This design was run with a modified .lib file in place of the original IHP SG13G2 PDK's. Gate delays, capacitances and power were changed (see the excerpt below), so these are not the results of the original IHP SG13G2. The PDK's .lef, .gds and wire RC files are unchanged.

--- config.mk ---
export PLATFORM = ihp-sg13g2
export DESIGN_NAME = jtframe_bank_share
export DESIGN_NICKNAME = d
export VERILOG_FILES = /design/src/rtl/jtframe_bank_share.sv
export SDC_FILE = /design/constraint.sdc
export NUM_CORES = 1
export LEC_CHECK = 0
export BUFFER_PORTS_ARGS = -buffer_cell sg13g2_buf_2
export CORE_MARGIN = 20
export CORE_UTILIZATION = 35
export DETAILED_ROUTE_END_ITERATION = 8
export LIB_FILES = /design/modified/sg13g2_stdcell_typ_1p20V_25C.lib
export SLEW_MARGIN = 10
export SYNTH_ARGS = -nofsm -noshare
export SYNTH_HDL_FRONTEND = slang
export SYNTH_SLANG_ARGS = --single-unit
--- constraint.sdc ---
create_clock -name clk -period 1.7 [get_ports clk]
set_input_delay 0.085 -clock clk [delete_from_list [all_inputs] [get_ports clk]]
set_output_delay 0.085 -clock clk [all_outputs]
set_load 0.01 [all_outputs]
--- src/rtl/jtframe_bank_share.sv ---
// Round-robin sharing of one SDRAM bank port among NREQ requesters.
// One transaction in flight at a time: IDLE (arbitrate) -> CMD (wait ack) -> WAIT (wait rdy).
module jtframe_bank_share #(
  parameter int AW   = 22,
  parameter int NREQ = 3
)(
  input  logic                 clk,
  input  logic                 rst_n,
  input  logic [NREQ*AW-1:0]   req_addr,
  input  logic [NREQ-1:0]      req_rd,
  input  logic [NREQ-1:0]      req_wr,
  input  logic [NREQ*16-1:0]   req_din,
  input  logic [NREQ*2-1:0]    req_dsn,
  output logic [NREQ-1:0]      req_ok,
  output logic [15:0]          req_dout,
  output logic                 busy,
  output logic [2:0]           grant,
  output logic [AW-1:0]        ba_addr,
  output logic                 ba_rd,
  output logic                 ba_wr,
  output logic [15:0]          ba_din,
  output logic [1:0]           ba_dsn,
  input  logic                 ba_ack,
  input  logic                 ba_rdy,
  input  logic [15:0]          sdram_dout
);

  localparam int MAXREQ = 8;

  typedef enum logic [1:0] {
    ST_IDLE,
    ST_CMD,
    ST_WAIT
  } state_t;

  state_t          state_reg,   state_next;
  logic [2:0]      rr_reg,      rr_next;
  logic [2:0]      grant_reg,   grant_next;
  logic            busy_reg,    busy_next;
  logic            we_reg,      we_next;
  logic [AW-1:0]   addr_reg,    addr_next;
  logic [15:0]     din_reg,     din_next;
  logic [1:0]      dsn_reg,     dsn_next;
  logic            ba_rd_reg,   ba_rd_next;
  logic            ba_wr_reg,   ba_wr_next;
  logic [NREQ-1:0] ok_reg,      ok_next;
  logic [NREQ-1:0] holdoff_reg, holdoff_next;
  logic [15:0]     dout_reg,    dout_next;

  // Requester buses padded to 8 entries so a 3-bit grant index is always in range
  logic [AW-1:0]     addr_arr [MAXREQ];
  logic [15:0]       din_arr  [MAXREQ];
  logic [1:0]        dsn_arr  [MAXREQ];
  logic [MAXREQ-1:0] rd_ext;
  logic [MAXREQ-1:0] wr_ext;
  logic [MAXREQ-1:0] holdoff_ext;
  logic [MAXREQ-1:0] pend_ext;

  genvar gi;
  generate
    for (gi = 0; gi < MAXREQ; gi++) begin : g_unpack
      if (gi < NREQ) begin : g_used
        assign addr_arr[gi]    = req_addr[gi*AW +: AW];
        assign din_arr[gi]     = req_din[gi*16 +: 16];
        assign dsn_arr[gi]     = req_dsn[gi*2 +: 2];
        assign rd_ext[gi]      = req_rd[gi];
        assign wr_ext[gi]      = req_wr[gi];
        assign holdoff_ext[gi] = holdoff_reg[gi];
      end else begin : g_unused
        assign addr_arr[gi]    = '0;
        assign din_arr[gi]     = '0;
        assign dsn_arr[gi]     = '0;
        assign rd_ext[gi]      = 1'b0;
        assign wr_ext[gi]      = 1'b0;
        assign holdoff_ext[gi] = 1'b0;
      end
    end
  endgenerate

  assign pend_ext = (rd_ext | wr_ext) & ~holdoff_ext;

  // First pending requester at or after the round-robin pointer, wrapping at NREQ
  logic [2:0] pick;
  logic       pick_valid;
  logic [3:0] idx;

  always_comb begin
    pick       = '0;
    pick_valid = 1'b0;
    idx        = '0;
    for (int k = 0; k < NREQ; k++) begin
      idx = {1'b0, rr_reg} + 4'(k);
      if (idx >= 4'(NREQ)) idx = idx - 4'(NREQ);
      if (!pick_valid && pend_ext[idx[2:0]]) begin
        pick       = idx[2:0];
        pick_valid = 1'b1;
      end
    end
  end

  logic [NREQ-1:0] grant_onehot;

  always_comb begin
    grant_onehot = '0;
    for (int i = 0; i < NREQ; i++) begin
      grant_onehot[i] = (grant_reg == 3'(i));
    end
  end

  // A bank that acks and completes in the same cycle skips WAIT entirely
  logic finish;
  assign finish = ((state_reg == ST_CMD) && ba_ack && ba_rdy) ||
                  ((state_reg == ST_WAIT) && ba_rdy);

  always_comb begin
    state_next   = state_reg;
    rr_next      = rr_reg;
    grant_next   = grant_reg;
    busy_next    = busy_reg;
    we_next      = we_reg;
    addr_next    = addr_reg;
    din_next     = din_reg;
    dsn_next     = dsn_reg;
    ba_rd_next   = ba_rd_reg;
    ba_wr_next   = ba_wr_reg;
    ok_next      = '0;
    holdoff_next = '0;
    dout_next    = dout_reg;

    case (state_reg)
      ST_IDLE: begin
        if (pick_valid) begin
          grant_next = pick;
          busy_next  = 1'b1;
          we_next    = wr_ext[pick];
          addr_next  = addr_arr[pick];
          din_next   = din_arr[pick];
          dsn_next   = wr_ext[pick] ? dsn_arr[pick] : 2'b00;
          ba_rd_next = ~wr_ext[pick];
          ba_wr_next = wr_ext[pick];
          state_next = ST_CMD;
        end
      end
      ST_CMD: begin
        if (ba_ack) begin
          ba_rd_next = 1'b0;
          ba_wr_next = 1'b0;
          state_next = ST_WAIT;
        end
      end
      ST_WAIT: begin
      end
      default: state_next = ST_IDLE;
    endcase

    if (finish) begin
      busy_next    = 1'b0;
      ok_next      = grant_onehot;
      holdoff_next = grant_onehot;
      rr_next      = (grant_reg == 3'(NREQ-1)) ? 3'd0 : grant_reg + 3'd1;
      state_next   = ST_IDLE;
      if (!we_reg) dout_next = sdram_dout;
    end
  end

  always_ff @(posedge clk or negedge rst_n) begin
    if (!rst_n) begin
      state_reg   <= ST_IDLE;
      rr_reg      <= '0;
      grant_reg   <= '0;
      busy_reg    <= 1'b0;
      we_reg      <= 1'b0;
      addr_reg    <= '0;
      din_reg     <= '0;
      dsn_reg     <= '0;
      ba_rd_reg   <= 1'b0;
      ba_wr_reg   <= 1'b0;
      ok_reg      <= '0;
      holdoff_reg <= '0;
      dout_reg    <= '0;
    end else begin
      state_reg   <= state_next;
      rr_reg      <= rr_next;
      grant_reg   <= grant_next;
      busy_reg    <= busy_next;
      we_reg      <= we_next;
      addr_reg    <= addr_next;
      din_reg     <= din_next;
      dsn_reg     <= dsn_next;
      ba_rd_reg   <= ba_rd_next;
      ba_wr_reg   <= ba_wr_next;
      ok_reg      <= ok_next;
      holdoff_reg <= holdoff_next;
      dout_reg    <= dout_next;
    end
  end

  assign req_ok   = ok_reg;
  assign req_dout = dout_reg;
  assign busy     = busy_reg;
  assign grant    = grant_reg;
  assign ba_addr  = addr_reg;
  assign ba_rd    = ba_rd_reg;
  assign ba_wr    = ba_wr_reg;
  assign ba_din   = din_reg;
  assign ba_dsn   = dsn_reg;

endmodule
--- ihp-sg13g2_excerpts/config.mk ---
# From ihp-sg13g2/config.mk (excerpt)
# A value set with ?= is a default, which the design's own settings replace.
export DONT_USE_CELLS += \
sg13g2_lgcp_1 \
sg13g2_sighold \
sg13g2_slgcp_1 \
sg13g2_dfrbp_2
export CORE_MARGIN ?= 17.5
export PLACE_DENSITY ?= 0.65
export MIN_ROUTING_LAYER    ?= Metal2
export MAX_ROUTING_LAYER    ?= Metal5
--- ihp-sg13g2_excerpts/tech.lef ---
# From ihp-sg13g2/lef/sg13g2_tech.lef (excerpt)
LAYER Metal2
  TYPE ROUTING ;
  DIRECTION VERTICAL ;
  PITCH 0.48 ;
  WIDTH 0.20 ;
END Metal2
LAYER Metal3
  TYPE ROUTING ;
  DIRECTION HORIZONTAL ;
  PITCH 0.42 ;
  WIDTH 0.20 ;
END Metal3
LAYER Metal4
  TYPE ROUTING ;
  DIRECTION VERTICAL ;
  PITCH 0.48 ;
  WIDTH 0.20 ;
END Metal4
LAYER Metal5
  TYPE ROUTING ;
  DIRECTION HORIZONTAL ;
  PITCH 0.42 ;
  WIDTH 0.20 ;
END Metal5
# From ihp-sg13g2/lef/sg13g2_stdcell.lef (excerpt)
SITE CoreSite
  CLASS CORE ;
  SIZE 0.48 BY 3.78 ;
END CoreSite
--- ihp-sg13g2_excerpts/setRC.tcl ---
# From ihp-sg13g2/setRC.tcl (excerpt)
# kohm/um and pF/um, for estimates until the routed wires are extracted.
set_layer_rc -layer Metal2 -resistance 2.53519E-03 -capacitance 1.69121E-04
set_layer_rc -layer Metal3 -resistance 1.54329E-03 -capacitance 1.82832E-04
set_layer_rc -layer Metal4 -resistance 6.31424E-04 -capacitance 1.66454E-04
set_layer_rc -layer Metal5 -resistance 6.84051E-04 -capacitance 8.57431E-05
set_wire_rc -signal -resistance 2.07259E-03 -capacitance 1.73072E-04
set_wire_rc -clock -resistance 2.48603E-03 -capacitance 1.44812E-04
--- ihp-sg13g2_excerpts/modified/cells.lib ---
/* modified .lib: these are not the original PDK's values */
/* An excerpt, not the whole library; the values are the modified ones that the flow read. It holds,
   for a selection of cell families, the type with the most total area after synthesis (run 1). Some
   cells of the worst setup path after synthesis (run 1) are included. Delay tables are given for
   some arcs of that path, cut to the rows and columns near its slews and loads. The other tables
   are samples, cut to their first index points. Everything else is left out. */
/* /design/modified/sg13g2_stdcell_typ_1p20V_25C.lib (modified) */
library (sg13g2_stdcell_typ_1p20V_25C) {
  delay_model : table_lookup;
  capacitive_load_unit (1,pf);
  leakage_power_unit : "1pW";
  time_unit : "1ns";
  voltage_unit : "1V";
  nom_voltage : 1.2;
  power_lut_template (POWER_7x7ds1) {
    variable_1 : input_transition_time;
    variable_2 : total_output_net_capacitance;
  }
  lu_table_template (TIMING_DELAY_7x7ds1) {
    variable_1 : input_net_transition;
    variable_2 : total_output_net_capacitance;
  }
  power_lut_template (passive_POWER_7x1ds1) {
    variable_1 : input_transition_time;
  }
  cell (sg13g2_a21o_1) {
    area : 12.7008;
    cell_leakage_power : 182.04;
    pin (X) {
      direction : "output";
      function : "((A1*A2)+B1)";
      timing () {
        related_pin : "A1";
        timing_sense : positive_unate;
        timing_type : combinational;
        cell_rise (TIMING_DELAY_7x7ds1) {
          index_1 ("0.0186, 0.0966, 0.174");
          index_2 ("0.001, 0.0234");
          values ( \
            "0.0815764, 0.152975", \
            "0.117809, 0.189334", \
            "0.143488, 0.216146" \
          );
        }
      }
    }
    pin (A1) {
      direction : "input";
      capacitance : 0.00228277;
    }
    pin (A2) {
      direction : "input";
      capacitance : 0.00235817;
    }
    pin (B1) {
      direction : "input";
      capacitance : 0.00221057;
    }
  }
  cell (sg13g2_and2_1) {
    area : 9.072;
    cell_leakage_power : 107.336;
    pin (X) {
      direction : "output";
      function : "(A*B)";
      timing () {
        related_pin : "A";
        timing_sense : positive_unate;
        timing_type : combinational;
        cell_rise (TIMING_DELAY_7x7ds1) {
          index_1 ("0.0186, 0.0966");
          index_2 ("0.001, 0.0234");
          values ( \
            "0.0483972, 0.0986099", \
            "0.0718957, 0.122819" \
          );
        }
      }
    }
    pin (A) {
      direction : "input";
      capacitance : 0.00233916;
    }
    pin (B) {
      direction : "input";
      capacitance : 0.00233323;
    }
  }
  cell (sg13g2_buf_2) {
    area : 9.072;
    pin (X) {
      direction : "output";
      function : "A";
      timing () {
        related_pin : "A";
        timing_sense : positive_unate;
        timing_type : combinational;
        cell_rise (TIMING_DELAY_7x7ds1) {
          index_1 ("0.0186, 0.0966, 0.174, 0.3294");
          index_2 ("0.001, 0.0468, 0.078, 0.1296");
          values ( \
            "0.0784956, 0.176683, 0.237954, 0.338685", \
            "0.130912, 0.230612, 0.291816, 0.392477", \
            "0.164826, 0.266601, 0.327898, 0.428684", \
            "0.213909, 0.321604, 0.381903, 0.482103" \
          );
        }
      }
    }
    pin (A) {
      direction : "input";
      capacitance : 0.00201683;
    }
  }
  cell (sg13g2_buf_8) {
    area : 23.5872;
    cell_leakage_power : 831.228;
    pin (X) {
      direction : "output";
      function : "A";
      internal_power () {
        related_pin : "A";
        rise_power (POWER_7x7ds1) {
          index_1 ("0.0186, 0.0966, 0.174");
          index_2 ("0.001, 0.1872");
          values ( \
            "0.0575734, 0.064158", \
            "0.0564392, 0.0609955", \
            "0.0571479, 0.0600419" \
          );
        }
      }
    }
    pin (A) {
      direction : "input";
      capacitance : 0.00659565;
    }
  }
  cell (sg13g2_dfrbpq_1) {
    area : 48.9888;
    cell_leakage_power : 449.254;
    pin (Q) {
      direction : "output";
      function : "IQ";
      timing () {
        related_pin : "CLK";
        timing_sense : non_unate;
        timing_type : rising_edge;
        cell_rise (TIMING_DELAY_7x7ds1) {
          index_1 ("0.0186, 0.0966");
          index_2 ("0.001, 0.0234, 0.039");
          values ( \
            "0.154749, 0.21934, 0.262223", \
            "0.191944, 0.257105, 0.300103" \
          );
        }
      }
    }
    pin (CLK) {
      direction : "input";
      capacitance : 0.00279738;
      internal_power () {
        rise_power (passive_POWER_7x1ds1) {
          index_1 ("0.0186, 0.0966, 0.174");
          values ( \
            "0.0169016, 0.0163106, 0.016351" \
          );
        }
      }
    }
    pin (D) {
      direction : "input";
      capacitance : 0.00143382;
    }
    pin (RESET_B) {
      direction : "input";
      capacitance : 0.00513753;
    }
    ff (IQ,IQN) {
      clear : "RESET_B'";
      clocked_on : "CLK";
      next_state : "D";
    }
  }
  cell (sg13g2_inv_1) {
    area : 5.4432;
    cell_leakage_power : 74.9738;
    pin (Y) {
      direction : "output";
      function : "!(A)";
      timing () {
        related_pin : "A";
        timing_sense : negative_unate;
        timing_type : combinational;
        cell_rise (TIMING_DELAY_7x7ds1) {
          index_1 ("0.0186, 0.0966, 0.174");
          index_2 ("0.001, 0.0234, 0.039");
          values ( \
            "0.0240607, 0.0993294, 0.14992", \
            "0.0466051, 0.149033, 0.20164", \
            "0.0578674, 0.188405, 0.247147" \
          );
        }
      }
    }
    pin (A) {
      direction : "input";
      capacitance : 0.00255203;
    }
  }
  cell (sg13g2_mux2_1) {
    area : 18.144;
    cell_leakage_power : 140.413;
    pin (X) {
      direction : "output";
      function : "(!S*A0)+(S*A1)";
      timing () {
        related_pin : "A0";
        timing_sense : positive_unate;
        timing_type : combinational;
        cell_fall (TIMING_DELAY_7x7ds1) {
          index_1 ("0.0186, 0.0966, 0.174");
          index_2 ("0.001, 0.0234, 0.039");
          values ( \
            "0.107876, 0.190494, 0.232093", \
            "0.142949, 0.226777, 0.268584", \
            "0.16952, 0.255866, 0.298003" \
          );
        }
      }
      internal_power () {
        related_pin : "S";
        rise_power (POWER_7x7ds1) {
          index_1 ("0.0186, 0.0966");
          index_2 ("0.001, 0.0234");
          values ( \
            "0.0160659, 0.0167395", \
            "0.0159042, 0.0165437" \
          );
        }
      }
    }
    pin (A0) {
      direction : "input";
      capacitance : 0.00275274;
    }
    pin (A1) {
      direction : "input";
      capacitance : 0.00285576;
    }
    pin (S) {
      direction : "input";
      capacitance : 0.00499981;
    }
  }
  cell (sg13g2_nand2_1) {
    area : 7.2576;
    cell_leakage_power : 68.2463;
    pin (Y) {
      direction : "output";
      function : "!(A*B)";
      timing () {
        related_pin : "A";
        timing_sense : negative_unate;
        timing_type : combinational;
        cell_fall (TIMING_DELAY_7x7ds1) {
          index_1 ("0.0186, 0.0966, 0.174");
          index_2 ("0.001, 0.0234");
          values ( \
            "0.0394956, 0.162626", \
            "0.0693399, 0.216935", \
            "0.0861622, 0.263569" \
          );
        }
      }
    }
    pin (A) {
      direction : "input";
      capacitance : 0.00285707;
    }
    pin (B) {
      direction : "input";
      capacitance : 0.00294834;
    }
  }
  cell (sg13g2_nor2_1) {
    area : 7.2576;
    cell_leakage_power : 51.4126;
    pin (Y) {
      direction : "output";
      function : "!(A+B)";
      timing () {
        related_pin : "B";
        timing_sense : negative_unate;
        timing_type : combinational;
        cell_rise (TIMING_DELAY_7x7ds1) {
          index_1 ("0.0186, 0.0966, 0.174");
          index_2 ("0.001, 0.0234, 0.039");
          values ( \
            "0.0474946, 0.224965, 0.345689", \
            "0.0781465, 0.272272, 0.393131", \
            "0.0947034, 0.316842, 0.439425" \
          );
        }
      }
    }
    pin (A) {
      direction : "input";
      capacitance : 0.00212848;
    }
    pin (B) {
      direction : "input";
      capacitance : 0.00204334;
    }
  }
  cell (sg13g2_o21ai_1) {
    area : 9.072;
    cell_leakage_power : 122.841;
    pin (Y) {
      direction : "output";
      function : "!((A1+A2)*B1)";
      timing () {
        related_pin : "A1";
        timing_sense : negative_unate;
        timing_type : combinational;
        cell_rise (TIMING_DELAY_7x7ds1) {
          index_1 ("0.0186, 0.0966");
          index_2 ("0.001, 0.0234");
          values ( \
            "0.0761993, 0.254935", \
            "0.108697, 0.291876" \
          );
        }
      }
    }
    pin (A1) {
      direction : "input";
      capacitance : 0.0023938;
    }
    pin (A2) {
      direction : "input";
      capacitance : 0.00237183;
    }
    pin (B1) {
      direction : "input";
      capacitance : 0.00227884;
    }
  }
  cell (sg13g2_or2_1) {
    area : 9.072;
    cell_leakage_power : 141.321;
    pin (X) {
      direction : "output";
      function : "(A+B)";
      timing () {
        related_pin : "A";
        timing_sense : positive_unate;
        timing_type : combinational;
        cell_rise (TIMING_DELAY_7x7ds1) {
          index_1 ("0.0186, 0.0966");
          index_2 ("0.001, 0.0234, 0.039");
          values ( \
            "0.0597487, 0.129681, 0.17572", \
            "0.0991422, 0.16963, 0.215725" \
          );
        }
      }
    }
    pin (A) {
      direction : "input";
      capacitance : 0.00222187;
    }
    pin (B) {
      direction : "input";
      capacitance : 0.00206741;
    }
  }
  cell (sg13g2_tielo) {
    area : 7.2576;
    cell_leakage_power : 33.5518;
    pin (L_LO) {
      direction : "output";
      function : "0";
    }
  }
}
The following results are with the modified .lib, not the original.
# Cells and area after synthesis (run 1), for the excerpt's cell types
[synth_cell_usage]
columns = ["lib_cell", "count", "total_area_um2"]
rows = [
  ["dfrbpq_1", 70, 3429.2],
  ["mux2_1", 138, 2503.9],
  ["buf_8", 4, 94.3],
  ["o21ai_1", 9, 81.6],
  ["nand2_1", 10, 72.6],
  ["a21o_1", 5, 63.5],
  ["buf_2", 7, 63.5],
  ["inv_1", 9, 49.0],
  ["nor2_1", 6, 43.5],
  ["or2_1", 3, 27.2],
  ["and2_1", 1, 9.1],
  ["tielo", 1, 7.3],
  ["types not in the excerpt (13)", 27, 277.5],
  ["all cells", 290, 6722.3],
]

# Slew, load and delay along the worst setup path after synthesis (run 1)
# OpenSTA, ideal clock, no wires.
[synth_path_start]
kind = "register to register"
launch_clock_arrival_ns = 0.0000
[synth_arcs]
columns = ["lib_cell", "pins", "edges", "input_transition_ns", "load_pF", "arc_delay_ns", "t_out_ns"]
rows = [
  ["dfrbpq_1", "CLK->Q", "rise->rise", 0.0000, 0.0157, 0.1882, 0.1882],
  ["nand2_1", "A->Y", "rise->fall", 0.0729, 0.0027, 0.0710, 0.2592],
  ["mux2_1", "A0->X", "fall->fall", 0.0504, 0.0041, 0.1338, 0.3930],
  ["nand2b_2", "A_N->Y", "fall->fall", 0.0435, 0.0201, 0.1830, 0.5760],
  ["nor2_1", "B->Y", "fall->rise", 0.0963, 0.0020, 0.0871, 0.6631],
  ["buf_2", "A->X", "rise->rise", 0.0693, 0.0323, 0.1804, 0.8435],
  ["buf_2", "A->X", "rise->rise", 0.1076, 0.0505, 0.2429, 1.0864],
  ["mux2_1", "S->X", "rise->fall", 0.1568, 0.0014, 0.2107, 1.2972],
]
[synth_capture]
t_arrival_ns = 1.2972
required_ns = 1.5782
slack_ns = 0.2810

The following results are with the modified .lib, not the original.
==> results.py, run 1 <==
metrics = {
    "status": {
        "status": "finished, violations left",
        "violations": "fanout limit",
    },
    "floorplanning": {
        "fp.dieW_microns": 179,
        "die_h_microns": 179,
        "core_sq_um": 18300,
        "io_pins": 211,
        "core.rowCount": 35,
        "tapCellCount": 0,
        "initial_core_util": 0.368,
        "dieArea_sq_um": 31900,
    },
    "grt": {
        "grt_pass1_wl_mm": 27.4,
        "overflow": 0,
        "track_usage": 0.0784,
        "grt_pass1_vias": 3692,
        "grt_start_max_net_pins": 17,
        "antenna_found_initial": 0,
    },
    "clocking": {
        "cts_root_buf": "buf_4",
        "clk_latency_ps": 440,
        "cts_buffers": 17,
        "htree_levels": 4,
        "cts.sinks": 70,
        "cts_tree": "done",
        "clk_pin_slew_worst_paths_ps": 50,
        "clk_path_buf_depth": 2,
    },
    "synth": {
        "synth.most_common_cell": "mux2_1",
        "synth.avg_cell_area_sq_um": 23.2,
        "synth_nets": 436,
        "netlist-cell-type-count": 25,
        "syn_inst": 290,
        "synth_top_cell_area_share": 0.510,
        "ys_seq_area_frac": 0.510,
        "synth_ff_type": "dfrbpq_1",
        "netlist_area_sq_um": 6720,
        "netlist_top_cells_count": "138 x mux2_1, 70 x dfrbpq_1, 10 x nand2_1, 9 x inv_1, 9 x o21ai_1",
        "synth_area_leaders": "dfrbpq_1 51%, mux2_1 37%, buf_8 1.4%",
        "yosysWarnings": 1,
        "yosysTopAreaCell": "dfrbpq_1",
        "synth-seq-cells": 70,
    },
    "drt": {
        "firstDrtPassIters": 4,
        "dr_wl_metal4_microns": 175,
        "drtIter0Drc": 96,
        "avgViaCountPerCell": 5.24,
        "wl_per_cell_microns": 30.1,
        "drtAntennaViolNets": 0,
        "metal2_length_mm": 9.99,
        "wirelength_mm": 19.0,
        "drc": 0,
        "dr_wl_metal3_mm": 8.76,
        "vias": 3298,
    },
    "worst_setup_path": {
        "arrival_ps": 1910,
        "critPathRequiredTime_ps": 2020,
        "path_common_cell": "buf_1",
        "critPathMaxFanout": 4,
        "critical_path_buf_inv_count": 3,
        "crit_family": "buffers and inverters",
        "critPathMaxStageDelay_ps": 210,
        "worstPathCellList": "buf_1 > o21ai_1 > nand4_1 > buf_2 > buf_1 > mux2_1 > mux2_2 > nor2b_2 > a21o_1",
        "cp_slowest_cell": "buf_2",
        "start_kind": "register",
        "critPathCaptureType": "register",
        "critPathKind": "register to register",
    },
    "timing": {
        "min_period_ps": 1590,
        "hold_violations": 0,
        "max_freq_mhz": 629,
        "skew_ps": 6.08,
        "finalCritPeriodShare": 0.936,
        "slew_headroom": 0.877,
        "slew_viol_final": 0,
        "drv_fanout": 1,
        "grt_setup_unrepaired": "yes",
        "setup_violations": 0,
        "worst_pin_slew_ps": 308,
        "setup_ws_ps": 109,
        "tns_ps": 0,
    },
    "cells_and_area": {
        "post-route-cell-area_sq_um": 10600,
        "nets": 767,
        "largest_reg_flops": 22,
        "finalCoreUtilization": 0.577,
        "final_layout_size_suffix_gt1_frac": 0.423,
        "antenna_cells": 0,
        "area_growth_pct": 57.1,
    },
    "pwr": {
        "p_leak_nw": 408,
        "power_density_nw_per_um2": 1190,
        "power_w": 0.0125,
        "ir_drop_v": 0.0117,
    },
    "place": {
        "io_buffers": 209,
        "place_ws_ps": -102,
        "gp_congestion": 0.616,
        "dp_hpwl_mm": 14.4,
        "placed_area_sq_um": 8820,
    },
    "hold_path": {
        "hp-class": "primary input to register",
    },
    "job": {
        "maxCapViolations": 0,
    },
}
## placed cells by master (no fill, tap or decap), drive strengths merged, types with 3 or more instances in the layout
cell type and n:
a21o 5, a21oi 4, buf 297, dfrbpq 70, dlygate4sd3 59, inv 9, mux2 138, nand2 10
nand2b 4, nor2 6, nor2b 3, nor3 3, o21ai 9, or2 3
## worst paths after layout
path                         startpoint        endpoint  slack, ps  cells past startpoint
min in group asynchronous         rst_n  holdoff_reg[1]        180                      2
max in group asynchronous         rst_n     ba_addr[11]       1100                      3
max                           rr_reg[1]           ba_wr        110                      9
max reg2reg                   rr_reg[1]           ba_wr        110                      9
min reg2reg                state_reg[1]    state_reg[0]        300                      1
min                           req_wr[2]       ba_dsn[0]         60                      4
## area by class of cell
class	instances	area, sq um
Clock buffer	27	537
Multi-Input combinational cell	193	3030
Tie cell	1	7.26
Timing Repair Buffer	329	3510
Sequential cell	70	3430
Inverter	9	49.0
Fill cell	922	7730
## metrics by stage
stage,std cells,hold WS [ps]
4_1_cts,623,48.1
6_report,629,63.4
3_5_place_dp,535,279
2_1_floorplan,290,149
3_3_place_gp,535,264
5_1_grt,629,47.7
## routing by layer
layer	global-route usage	up-vias	part of all wire
Metal5	0	-	0.0014
Metal4	0	2	0.0092
Metal3	0.129	40	0.46
Metal2	0.191	1489	0.53
Metal1	-	1767	-
## worst reg2reg max path: stages, from the launching register on
cell	delay, ps
dfrbpq_2	190
buf_1	90
o21ai_1	110
nand4_1	200
buf_2	210
buf_1	130
mux2_1	140
mux2_2	180
nor2b_2	130
a21o_1	110
## where the power goes
| group | internal (W) | switching, W | total, W |
|---|---|---|---|
| sequential | 0.00509 | 0.000254 | 0.00535 |
| clock | 0.00144 | 0.000434 | 0.00187 |
| combinational | 0.00395 | 0.00136 | 0.00532 |
## cells by family after synthesis
group                  count (synthesis)  share of synthesized area
other                                  1                    0.00108
buffers and inverters                 26                     0.0394
AO/OA/AOI/OAI                         21                     0.0332
multiplexers                         138                      0.372
flip-flops                            70                      0.510
AND/OR/NAND/NOR                       34                     0.0437
## what timing repair did
item                                    in CTS  in global routing
endpoints found under the setup margin      19                 49
setup buffers                                2                  6
hold buffers                                59                  0
pin swaps                                    0                  3
cloned                                       0                  0
hold endpoints to repair                    58                  0
resized for setup                            4                 26
(Power assumes the default switching activity.)
==> run 2, diff against run 1 <==
BUFFER_PORTS_ARGS = -buffer_cell sg13g2_buf_4   (was -buffer_cell sg13g2_buf_2)
The following results are with the modified .lib, not the original.
==> run 2 against run 1 <==
The run still ends with fanout limit unresolved. Combinational power grew 7.5%. Count of clock-buffer cells in the layout stayed put. Die area is the same. Critical endpoint is now we_reg. Highest routed layer is now Metal4.
==> results.py, run 2 (synthesis gave the netlist of run 1 again) <==
metrics = {
    "status": {
        "status": "finished, violations left",
        "violations": "fanout limit",
    },
    "cells_and_area": {
        "multi_input_area_sq_um": 3030,
        "seqCellArea_sq_um": 3430,
        "final_layout_size_suffix_gt1_frac": 0.420,
        "area_growth_pct": 72.2,
        "nets": 757,
        "fillers": 838,
        "largest_reg_flops": 22,
        "layout_commonest_cell": "buf_4",
        "stdcell_count": 619,
        "finalCoreUtilization": 0.633,
        "antenna_cells": 0,
        "mostFrequentLayoutCells": "228 x buf_4, 137 x mux2_1, 70 x dfrbpq_1",
    },
    "timing": {
        "tns_ps": 0,
        "worst_pin_slew_ps": 319,
        "hold_violations": 0,
        "slew_viol_final": 0,
        "grt_setup_unrepaired": "yes",
        "setup_violations": 0,
        "finalCritPeriodShare": 0.944,
        "skew_ps": 5.38,
        "min_period_ps": 1610,
        "drv_fanout": 1,
        "whs_ps": 59.2,
        "slew_headroom": 0.873,
        "max_freq_mhz": 623,
    },
    "drt": {
        "firstDrtPassIters": 4,
        "drtIter0Drc": 95,
        "vias": 3285,
        "metal2_length_mm": 10.2,
        "dr_wl_metal4_microns": 241,
        "avgViaCountPerCell": 5.31,
        "wl_per_cell_microns": 31.4,
        "drc": 0,
        "dr_wl_metal3_mm": 9.06,
        "wirelength_mm": 19.5,
        "drtAntennaViolNets": 0,
    },
    "job": {
        "maxCapViolations": 0,
    },
    "pwr": {
        "power_density_nw_per_um2": 1120,
        "ir_drop_v": 0.0229,
        "p_leak_nw": 409,
    },
    "clocking": {
        "htree_levels": 4,
        "clk_latency_ps": 440,
        "clk_pin_slew_worst_paths_ps": 50,
        "cts_tree": "done",
        "clk_path_buf_depth": 2,
        "cts_buffers": 17,
        "cts.sinks": 70,
        "cts_root_buf": "buf_4",
    },
    "place": {
        "dp_hpwl_mm": 15.1,
        "dp.cells": 530,
        "gp_congestion": 0.614,
        "io_buffers": 209,
    },
    "worst_setup_path": {
        "cp_slowest_cell": "or4_1",
        "arrival_ps": 1930,
        "critPathRequiredTime_ps": 2030,
        "critPathMaxStageDelay_ps": 230,
        "critPathMaxFanout": 6,
        "start_kind": "register",
        "critPathKind": "register to register",
        "critPathCaptureType": "register",
        "ff2ff_setup_slack_ps": 90,
        "worstPathCellList": "inv_1 > or4_1 > nand4_1 > buf_1 > buf_4 > mux2_1 > mux2_2 > nor2b_2 > a21o_1",
    },
    "grt": {
        "grt_pass1_wl_mm": 28.1,
        "track_usage": 0.0819,
        "antenna_found_initial": 0,
        "overflow": 0,
        "grt_start_max_net_pins": 17,
        "grt_pass1_vias": 3697,
    },
    "floorplanning": {
        "die_h_microns": 179,
        "io_pins": 211,
        "core_sq_um": 18300,
        "dieArea_sq_um": 31900,
        "core.rowCount": 35,
        "initial_core_util": 0.368,
        "tapCellCount": 0,
        "fp.dieW_microns": 179,
    },
    "hold_path": {
        "hp-class": "primary input to register",
    },
}
-- run 2: what timing repair did --
action,CTS,global route
pin swaps,0,3
hold buffers,59,1
setup buffers,0,2
endpoints found under the hold margin,58,1
gates resized for setup,1,22
setup endpoints to repair,10,34
-- run 2: path summary, 6_finish.rpt --
path / to / startpoint / depth (start not counted)
max: we_reg / rr_reg[1] / 9
min: ba_dsn[1] / req_wr[2] / 4
max reg2reg: we_reg / rr_reg[1] / 9
min reg2reg: state_reg[0] / state_reg[1] / 1
max in group asynchronous: we_reg / rst_n / 4
min in group asynchronous: holdoff_reg[1] / rst_n / 2
-- run 2: power breakdown --
part,switching [W],internal (W)
sequential,0.000273,0.00509
combinational,0.00136,0.00436
clock,0.000456,0.00144
-- run 2: routing by layer --
layer | share of wire | global-route usage | vias up
Metal5 | 0 | 0 | -
Metal4 | 0.012 | 0.00100 | 0
Metal3 | 0.47 | 0.134 | 34
Metal2 | 0.52 | 0.200 | 1508
Metal1 | - | - | 1743
-- run 2: worst max-delay path: cells and delay by family (launching register included) --
kind,cells,cell delay [ps]
AO/OA/AOI/OAI,1,100
multiplexers,2,380
buffers and inverters,3,370
flip-flops,1,200
AND/OR/NAND/NOR,3,450
-- run 2: metrics by stage --
stage	instance area [sq um]	power (W)	worst slack (ps)
detailed placement	9920	0.0107	-75.4
finish	11600	0.0130	94.4
CTS	11400	0.0128	-3.02
global placement	9920	0.0107	-49.9
floorplan	6720	0.00881	281
global route	11600	0.0134	-24.4
-- run 2: final cells by class --
| class | count | share of cell area |
|---|---|---|
| Clock buffer | 27 | 0.0464 |
| Sequential cell | 70 | 0.296 |
| Tie cell | 1 | 0.000627 |
| Timing Repair Buffer | 319 | 0.391 |
| Inverter | 9 | 0.00423 |
| Multi-Input combinational cell | 193 | 0.261 |
==> run 3, diff against run 2 <==
clock period = 1.5 ns   (was 1.7 ns; I/O delays follow)
The following results are with the modified .lib, not the original.
==> run 3 against run 2 <==
The run ends with fanout limit, setup timing unresolved. Hold slack improved by 20 ps. Clock skew rose by 2.2 ps. Via count rose by 1.9%. Count of clock-buffer cells in the layout did not move. Largest power group unchanged. Highest routed layer unchanged.
==> results.py, run 3 (synthesis gave the netlist of run 1 again) <==
metrics = {
    "status": {
        "status": "finished, violations left",
        "violations": "fanout limit, setup timing",
    },
    "clocking": {
        "cts_root_buf": "buf_4",
        "clk_pin_slew_worst_paths_ps": 50,
        "htree_levels": 4,
        "cts_tree": "done",
        "cts_buffers": 17,
        "clk_latency_ps": 440,
        "cts.sinks": 70,
        "clk_path_buf_depth": 2,
    },
    "worst_setup_path": {
        "r2r_start": "rr_reg[1]",
        "critPathKind": "register to register",
        "arrival_ps": 1990,
        "ff2ff_setup_slack_ps": -170,
        "reg2regPathDepth": 10,
        "start_kind": "register",
        "critPathCaptureType": "register",
        "cp-startpoint": "rr_reg[1]",
        "r2r_end": "ba_dsn[0]",
        "critPathRequiredTime_ps": 1810,
        "critPathMaxFanout": 7,
        "critPathCapture": "ba_dsn[0]",
    },
    "pwr": {
        "power_w": 0.0156,
        "p_leak_nw": 403,
        "power_density_nw_per_um2": 1290,
        "ir_drop_v": 0.0105,
    },
    "floorplanning": {
        "core.rowCount": 35,
        "initial_core_util": 0.368,
        "dieArea_sq_um": 31900,
        "fp.dieW_microns": 179,
        "io_pins": 211,
        "die_h_microns": 179,
        "tapCellCount": 0,
        "core_sq_um": 18300,
    },
    "grt": {
        "track_usage": 0.0821,
        "antenna_found_initial": 0,
        "grt_start_max_net_pins": 17,
        "grt_pass1_wl_mm": 28.4,
        "overflow": 0,
        "grt_pass1_vias": 3748,
    },
    "drt": {
        "metal2_length_mm": 10.3,
        "dr_wl_metal4_microns": 180,
        "drtAntennaViolNets": 0,
        "vias": 3347,
        "avgViaCountPerCell": 5.16,
        "wl_per_cell_microns": 30.6,
        "wirelength_mm": 19.9,
        "drtIter0Drc": 101,
        "dr_wl_metal3_mm": 9.36,
        "firstDrtPassIters": 4,
        "drc": 0,
    },
    "timing": {
        "setup_ws_ps": -172,
        "min_period_ps": 1670,
        "hold_violations": 0,
        "setup_violations": 43,
        "slew_viol_final": 0,
        "drv_fanout": 1,
        "tns_ps": -3490,
        "skew_ps": 7.56,
        "max_freq_mhz": 598,
        "worst_pin_slew_ps": 307,
        "grt_setup_unrepaired": "yes",
        "slew_headroom": 0.877,
        "finalCritPeriodShare": 1.11,
    },
    "cells_and_area": {
        "antenna_cells": 0,
        "final_layout_size_suffix_gt1_frac": 0.431,
        "nets": 787,
        "fillers": 823,
        "layout_commonest_cell": "buf_4",
        "mostFrequentLayoutCells": "228 x buf_4, 137 x mux2_1, 67 x dfrbpq_1",
        "largest_reg_flops": 22,
        "area_growth_pct": 80.1,
        "finalCoreUtilization": 0.662,
    },
    "hold_path": {
        "hp-class": "primary input to register",
        "min_path_cells": 4,
    },
    "place": {
        "dp_hpwl_mm": 15.5,
        "place_ws_ps": -351,
        "gp_congestion": 0.611,
        "io_buffers": 209,
    },
    "job": {
        "maxCapViolations": 0,
    },
}
-- run 3: through the flow --
| step | area (sq um) | hold slack (ps) | std cells |
|---|---|---|---|
| global route | 12100 | 40.3 | 649 |
| global placement | 10100 | 256 | 551 |
| floorplan | 6720 | 139 | 290 |
| detailed placement | 10100 | 264 | 551 |
| CTS | 11900 | 3.47 | 643 |
| finish | 12100 | 79.0 | 649 |
-- run 3: worst min-delay path by stage --
| stage | endpoint | start |
|---|---|---|
| 4_1_cts | ba_din[8] | req_din[40] |
| 5_1_grt | ba_din[12] | req_din[12] |
| 3_5_place_dp | state_reg[1] | ba_rdy |
| 3_3_place_gp | state_reg[1] | ba_rdy |
| 6_report | ba_din[9] | req_din[9] |
| 2_1_floorplan | state_reg[1] | ba_rdy |
-- run 3: area by class of cell --
| cell class | instances | area [sq um] | share of cell area |
|---|---|---|---|
| clock buffers | 27 | 537 | 0.0444 |
| flip-flops and latches | 70 | 3430 | 0.284 |
| tie cells | 1 | 7.26 | 0.000599 |
| inverters | 9 | 52.6 | 0.00435 |
| multi-input cells | 193 | 3030 | 0.250 |
| repair buffers | 349 | 5050 | 0.417 |
-- run 3: per-layer routing --
| metal | GRT usage | part of all wire |
|---|---|---|
| Metal2 | 0.198 | 0.52 |
| Metal3 | 0.137 | 0.47 |
| Metal4 | 0.000716 | 0.0091 |
| Metal5 | 0 | 0 |
-- run 3: repair_timing --
action	CTS	global route
hold endpoints to repair	58	1
pin swaps	3	4
gates resized for setup	35	23
setup endpoints to repair	45	50
setup buffers	6	5
hold buffers	59	1
-- run 3: report_power, final --
group	internal (W)	total (W)	switching [W]
logic	0.00574	0.00739	0.00165
registers	0.00578	0.00608	0.000306
clock network	0.00163	0.00213	0.000500
total	0.0131	0.0156	0.00246
-- run 3: worst max-delay path, stage by stage (launching register included) --
cell and delay, ps:
dfrbpq_2 190, nor2b_1 90, a221oi_1 120, nand4_1 190, buf_2 210, buf_8 150, buf_1 130, mux2_1 180
mux2_1 120, nand2_1 70, o21ai_1 90
